File: config.mk
export PLATFORM = ihp-sg13g2
export DESIGN_NAME = multi_sync_cell
export DESIGN_NICKNAME = d
export VERILOG_FILES = /design/src/rtl/multi_sync_cell.sv
export SDC_FILE = /design/constraint.sdc
export NUM_CORES = 1
export LEC_CHECK = 0
export BUFFER_PORTS_ARGS = -buffer_cell sg13g2_buf_2
export CAP_MARGIN = 20
export CORE_AREA = 35 35 98 101
export CTS_CLUSTER_SIZE = 5
export DETAILED_ROUTE_END_ITERATION = 8
export DIE_AREA = 0 0 133 136
export MAX_ROUTING_LAYER = Metal4
export SETUP_SLACK_MARGIN = 0.5
export SYNTH_ARGS = -nofsm -noshare
export SYNTH_HDL_FRONTEND = slang
export SYNTH_SLANG_ARGS = --single-unit
File: constraint.sdc
create_clock -name clk -period 0.8 [get_ports clk]
set_clock_uncertainty 0.15 [all_clocks]
set_input_delay 0.04 -clock clk [delete_from_list [all_inputs] [get_ports clk]]
set_output_delay 0.04 -clock clk [all_outputs]
set_load 0.05 [all_outputs]
File: src/rtl/multi_sync_cell.sv
// multi_sync_cell
//   Carries WIDTH independent asynchronous single-bit levels into the clk
//   domain through a STAGES-deep flop chain, an optional per-bit stability
//   filter, and registered rise/fall edge pulses.
//
// Ports
//   clk   : sole clock
//   rstn  : asynchronous, active-low reset
//   d     : asynchronous inputs, one independent signal per bit
//   o     : synchronised (and filtered) level
//   rise  : one-cycle pulse when o[i] goes 0->1
//   fall  : one-cycle pulse when o[i] goes 1->0
//   chg   : registered OR of all rise/fall bits
module multi_sync_cell #(
    parameter int unsigned      WIDTH      = 4,
    parameter int unsigned      STAGES     = 2,
    parameter logic [WIDTH-1:0] RST_VAL    = '0,
    parameter int unsigned      FILTER_LEN = 0
) (
    input  logic             clk,
    input  logic             rstn,
    input  logic [WIDTH-1:0] d,
    output logic [WIDTH-1:0] o,
    output logic [WIDTH-1:0] rise,
    output logic [WIDTH-1:0] fall,
    output logic             chg
);

    if (STAGES < 2) begin : g_bad_stages
        $error("multi_sync_cell: STAGES must be at least 2");
    end
    if (FILTER_LEN > 255) begin : g_bad_filter
        $error("multi_sync_cell: FILTER_LEN must not exceed 255");
    end

    logic [WIDTH-1:0] r_chain [STAGES];
    logic [WIDTH-1:0] w_s;
    logic [WIDTH-1:0] w_o_next;
    logic [WIDTH-1:0] r_rise;
    logic [WIDTH-1:0] r_fall;
    logic             r_chg;

    // Pure flop chain: no logic between stages.
    always_ff @(posedge clk or negedge rstn) begin
        if (!rstn) begin
            for (int unsigned k = 0; k < STAGES; k++) begin
                r_chain[k] <= RST_VAL;
            end
        end else begin
            r_chain[0] <= d;
            for (int unsigned k = 1; k < STAGES; k++) begin
                r_chain[k] <= r_chain[k-1];
            end
        end
    end

    assign w_s = r_chain[STAGES-1];

    if (FILTER_LEN == 0) begin : g_no_filter
        // o is the last chain stage; its next value is the stage before it,
        // which lets the edge pulses register in the same cycle o changes.
        assign o        = w_s;
        assign w_o_next = r_chain[STAGES-2];
    end else begin : g_filter
        localparam int unsigned    CW       = $clog2(FILTER_LEN + 1);
        localparam logic [CW-1:0] CNT_LAST = CW'(FILTER_LEN - 1);

        logic [CW-1:0]    r_cnt      [WIDTH];
        logic [CW-1:0]    w_cnt_next [WIDTH];
        logic [WIDTH-1:0] r_o;

        // Counter tracks consecutive edges on which s differs from o; any
        // agreement restarts it, reaching the last count commits the change.
        always_comb begin
            w_o_next = r_o;
            for (int unsigned i = 0; i < WIDTH; i++) begin
                w_cnt_next[i] = '0;
                if (w_s[i] != r_o[i]) begin
                    if (r_cnt[i] == CNT_LAST) begin
                        w_o_next[i] = w_s[i];
                    end else begin
                        w_cnt_next[i] = r_cnt[i] + 1'b1;
                    end
                end
            end
        end

        always_ff @(posedge clk or negedge rstn) begin
            if (!rstn) begin
                r_o <= RST_VAL;
                for (int unsigned i = 0; i < WIDTH; i++) begin
                    r_cnt[i] <= '0;
                end
            end else begin
                r_o <= w_o_next;
                for (int unsigned i = 0; i < WIDTH; i++) begin
                    r_cnt[i] <= w_cnt_next[i];
                end
            end
        end

        assign o = r_o;
    end

    // Pulses come from next vs current o so they align with the new level.
    always_ff @(posedge clk or negedge rstn) begin
        if (!rstn) begin
            r_rise <= '0;
            r_fall <= '0;
            r_chg  <= 1'b0;
        end else begin
            r_rise <= w_o_next & ~o;
            r_fall <= ~w_o_next & o;
            r_chg  <= |(w_o_next ^ o);
        end
    end

    assign rise = r_rise;
    assign fall = r_fall;
    assign chg  = r_chg;

endmodule

==> flow_summary.yaml <==
cts:
  cts_sinks: 17
  cts_tree: "built"
  clock_latency_ps: 180
  htreeDepth: 2
  clockBufferDepth: 2
  clk_pin_slew_ps: 50
  cts-root-buf: "buf_2"
  numCtsBuffers: 5
synthesis:
  avgSynthCellArea_sq_um: 32.5
  ys_seq_area_frac: 0.855
  yosys-top-cells-area: "dfrbpq_1 (85%), nor2b_1 (7.4%), xnor2_1 (6.0%), nand4_1 (1.1%)"
  postSynthNetCount: 36
  ys_seq_elements: 17
  synth_top_cell_by_area: "dfrbpq_1"
  syn_area_sq_um: 974
  synth_cell_types: 4
  yosysWarnings: 1
  yosysTopAreaCellShare: 0.855
  syn_inst: 30
pwr:
  p_leak_nw: 157
  power_mw: 1.71
  power_per_cell_area_nw_per_um2: 1110
  vdd_drop_max_uv: 3700
critical_path:
  reg2reg_depth: 2
  endpoint_kind: "flop"
  max_stage_delay_ps: 220
  critPathMaxFanout: 4
  cp_slowest_cell: "dfrbpq_2"
  cp_data_required_time_ps: 700
  critPathKind: "flop to flop"
  cp.arrival_ps: 600
  crit_buf_inv: 0
  critPathLaunchType: "flop"
  cp_num_cells: 2
  crit_family: "flip-flops"
  path_cells: "xnor2_1 > nand4_1"
routing:
  wl_metal2_um: 892
  metal4_length_um: 0
  dr_total_vias: 290
  drt-total-wl_um: 1780
  top_layer: "Metal3"
  dr_wl_metal3_um: 891
  ant_nets: 0
  firstDrtPassIters: 2
  viasPerCell: 4.53
  drc: 0
  wl_per_cell_um: 27.9
  drt-initial-drc-count: 5
die:
  dieHeight_um: 136
  rows: 16
  design.die.area_sq_um: 18100
  start_util: 0.256
  pin_count: 19
  die_x_um: 133
  nWellTaps: 0
  core-area_sq_um: 3800
placement:
  portBuffers: 18
  place_inst: 50
  gp_congestion: 0.601
  hpwl_um: 1380
grt:
  grt_max_degree: 9
  grt_antenna_before_repair: 0
  grt-ovfl-total: 0
  grt.total_usage: 0.0198
  grt_pass1_vias: 320
  grt_pass1_wl_um: 2490
layout:
  final_cells: 64
  multiInputGateArea_sq_um: 142
  final_common_cell: "dfrbpq_2"
  syn2layout_area_growth_pct: 58.5
  nNetsFinal: 69
  seq_area_sq_um: 862
  n_fill_cell: 226
  drive_above_1_share: 0.641
  layout_common_cells: "dfrbpq_2 (16), buf_8 (15), buf_2 (9)"
  antenna_cells: 0
sta:
  hold-worst-slack_ps: -205
  hold_violations: 21
  fanout_violations: 0
  min_period_ps: 693
  max_slew_margin: 0.969
  fmax_ghz: 1.44
  setup-tns-final_ps: 0
  worstMarginPinSlew_ps: 77.6
  setup_viol: 0
  drv_slew: 0
  finalCritPeriodShare: 0.866
  rsz0062_at_grt: "true"
run:
  cap_violations: 0
worst_hold_path:
  hp-class: "input pin to flop"
  hold_depth: 1
run_status:
  outcome: "finished, violations left"
  violations: "negative hold slack"
## through the flow
stage	setup WS, ps	util	hold WS, ps	area (sq um)
after CTS	101	0.404	-212	1540
final	107	0.406	-205	1540
after floorplan	46.3	-	-77.9	1000
after global routing	72.2	0.406	-226	1540
after detailed placement	127	0.312	-18.6	1180
after global placement	128	0.312	-18.9	1180
## cell usage after synthesis
| library cell | n |
|---|---|
| dfrbpq_1 | 17 |
| nor2b_1 | 8 |
| nand4_1 | 1 |
| xnor2_1 | 4 |
## worst reg2reg max path, delay by kind of cell (launching register included)
kind	cells	stage delay, ps
xor+xnor	1	100
simple gates	1	110
flops	1	220
## cell families (layout without fill, tap and decap cells)
group,Yosys count,after routing,synth area share
buffers and inverters,0,34,0
xor gates and xnor gates,4,4,0.0596
DFF,17,17,0.855
and+or+nand+nor,9,9,0.0857
## area by class of cell
cell class | instances | area share
Clock inverter | 3 | 0.0106
Multi-Input combinational cell | 13 | 0.0917
Sequential cell | 17 | 0.558
Clock buffer | 5 | 0.0294
Timing Repair Buffer | 26 | 0.310
## routing by layer
layer	global-route usage	vias up
Metal3	0.0279	0
Metal5	-	-
Metal4	0	0
Metal2	0.0292	115
Metal1	-	175
## flip-flops by register name, summed over array words and instances, names as in the netlist
name,count
o,4
fall,4
w_o_next,4
rise,4
chg,1
## worst paths after layout
check	from	endpoint	slack [ps]
max	o[0]	chg	110
min	d[0]	w_o_next[0]	-210
max reg2reg	o[0]	chg	110
min reg2reg	w_o_next[3]	o[3]	80
max in group asynchronous	rstn	w_o_next[1]	520
min in group asynchronous	rstn	w_o_next[0]	-120
## timing repair
item / 4_1_cts / 5_1_grt
setup buffers: 5 / 1
endpoints found under the setup margin: 39 / 26
pin swaps: 0 / 2
resized for setup: 33 / 0
hold endpoints to repair: 21 / 21
## power by group
part / internal [mW] / switching [mW] / total (mW)
logic: 0.103 / 0.0855 / 0.189
clock network: 0.135 / 0.180 / 0.315
registers: 1.18 / 0.0207 / 1.21
No activity file was read; power rests on OpenSTA's default activity.
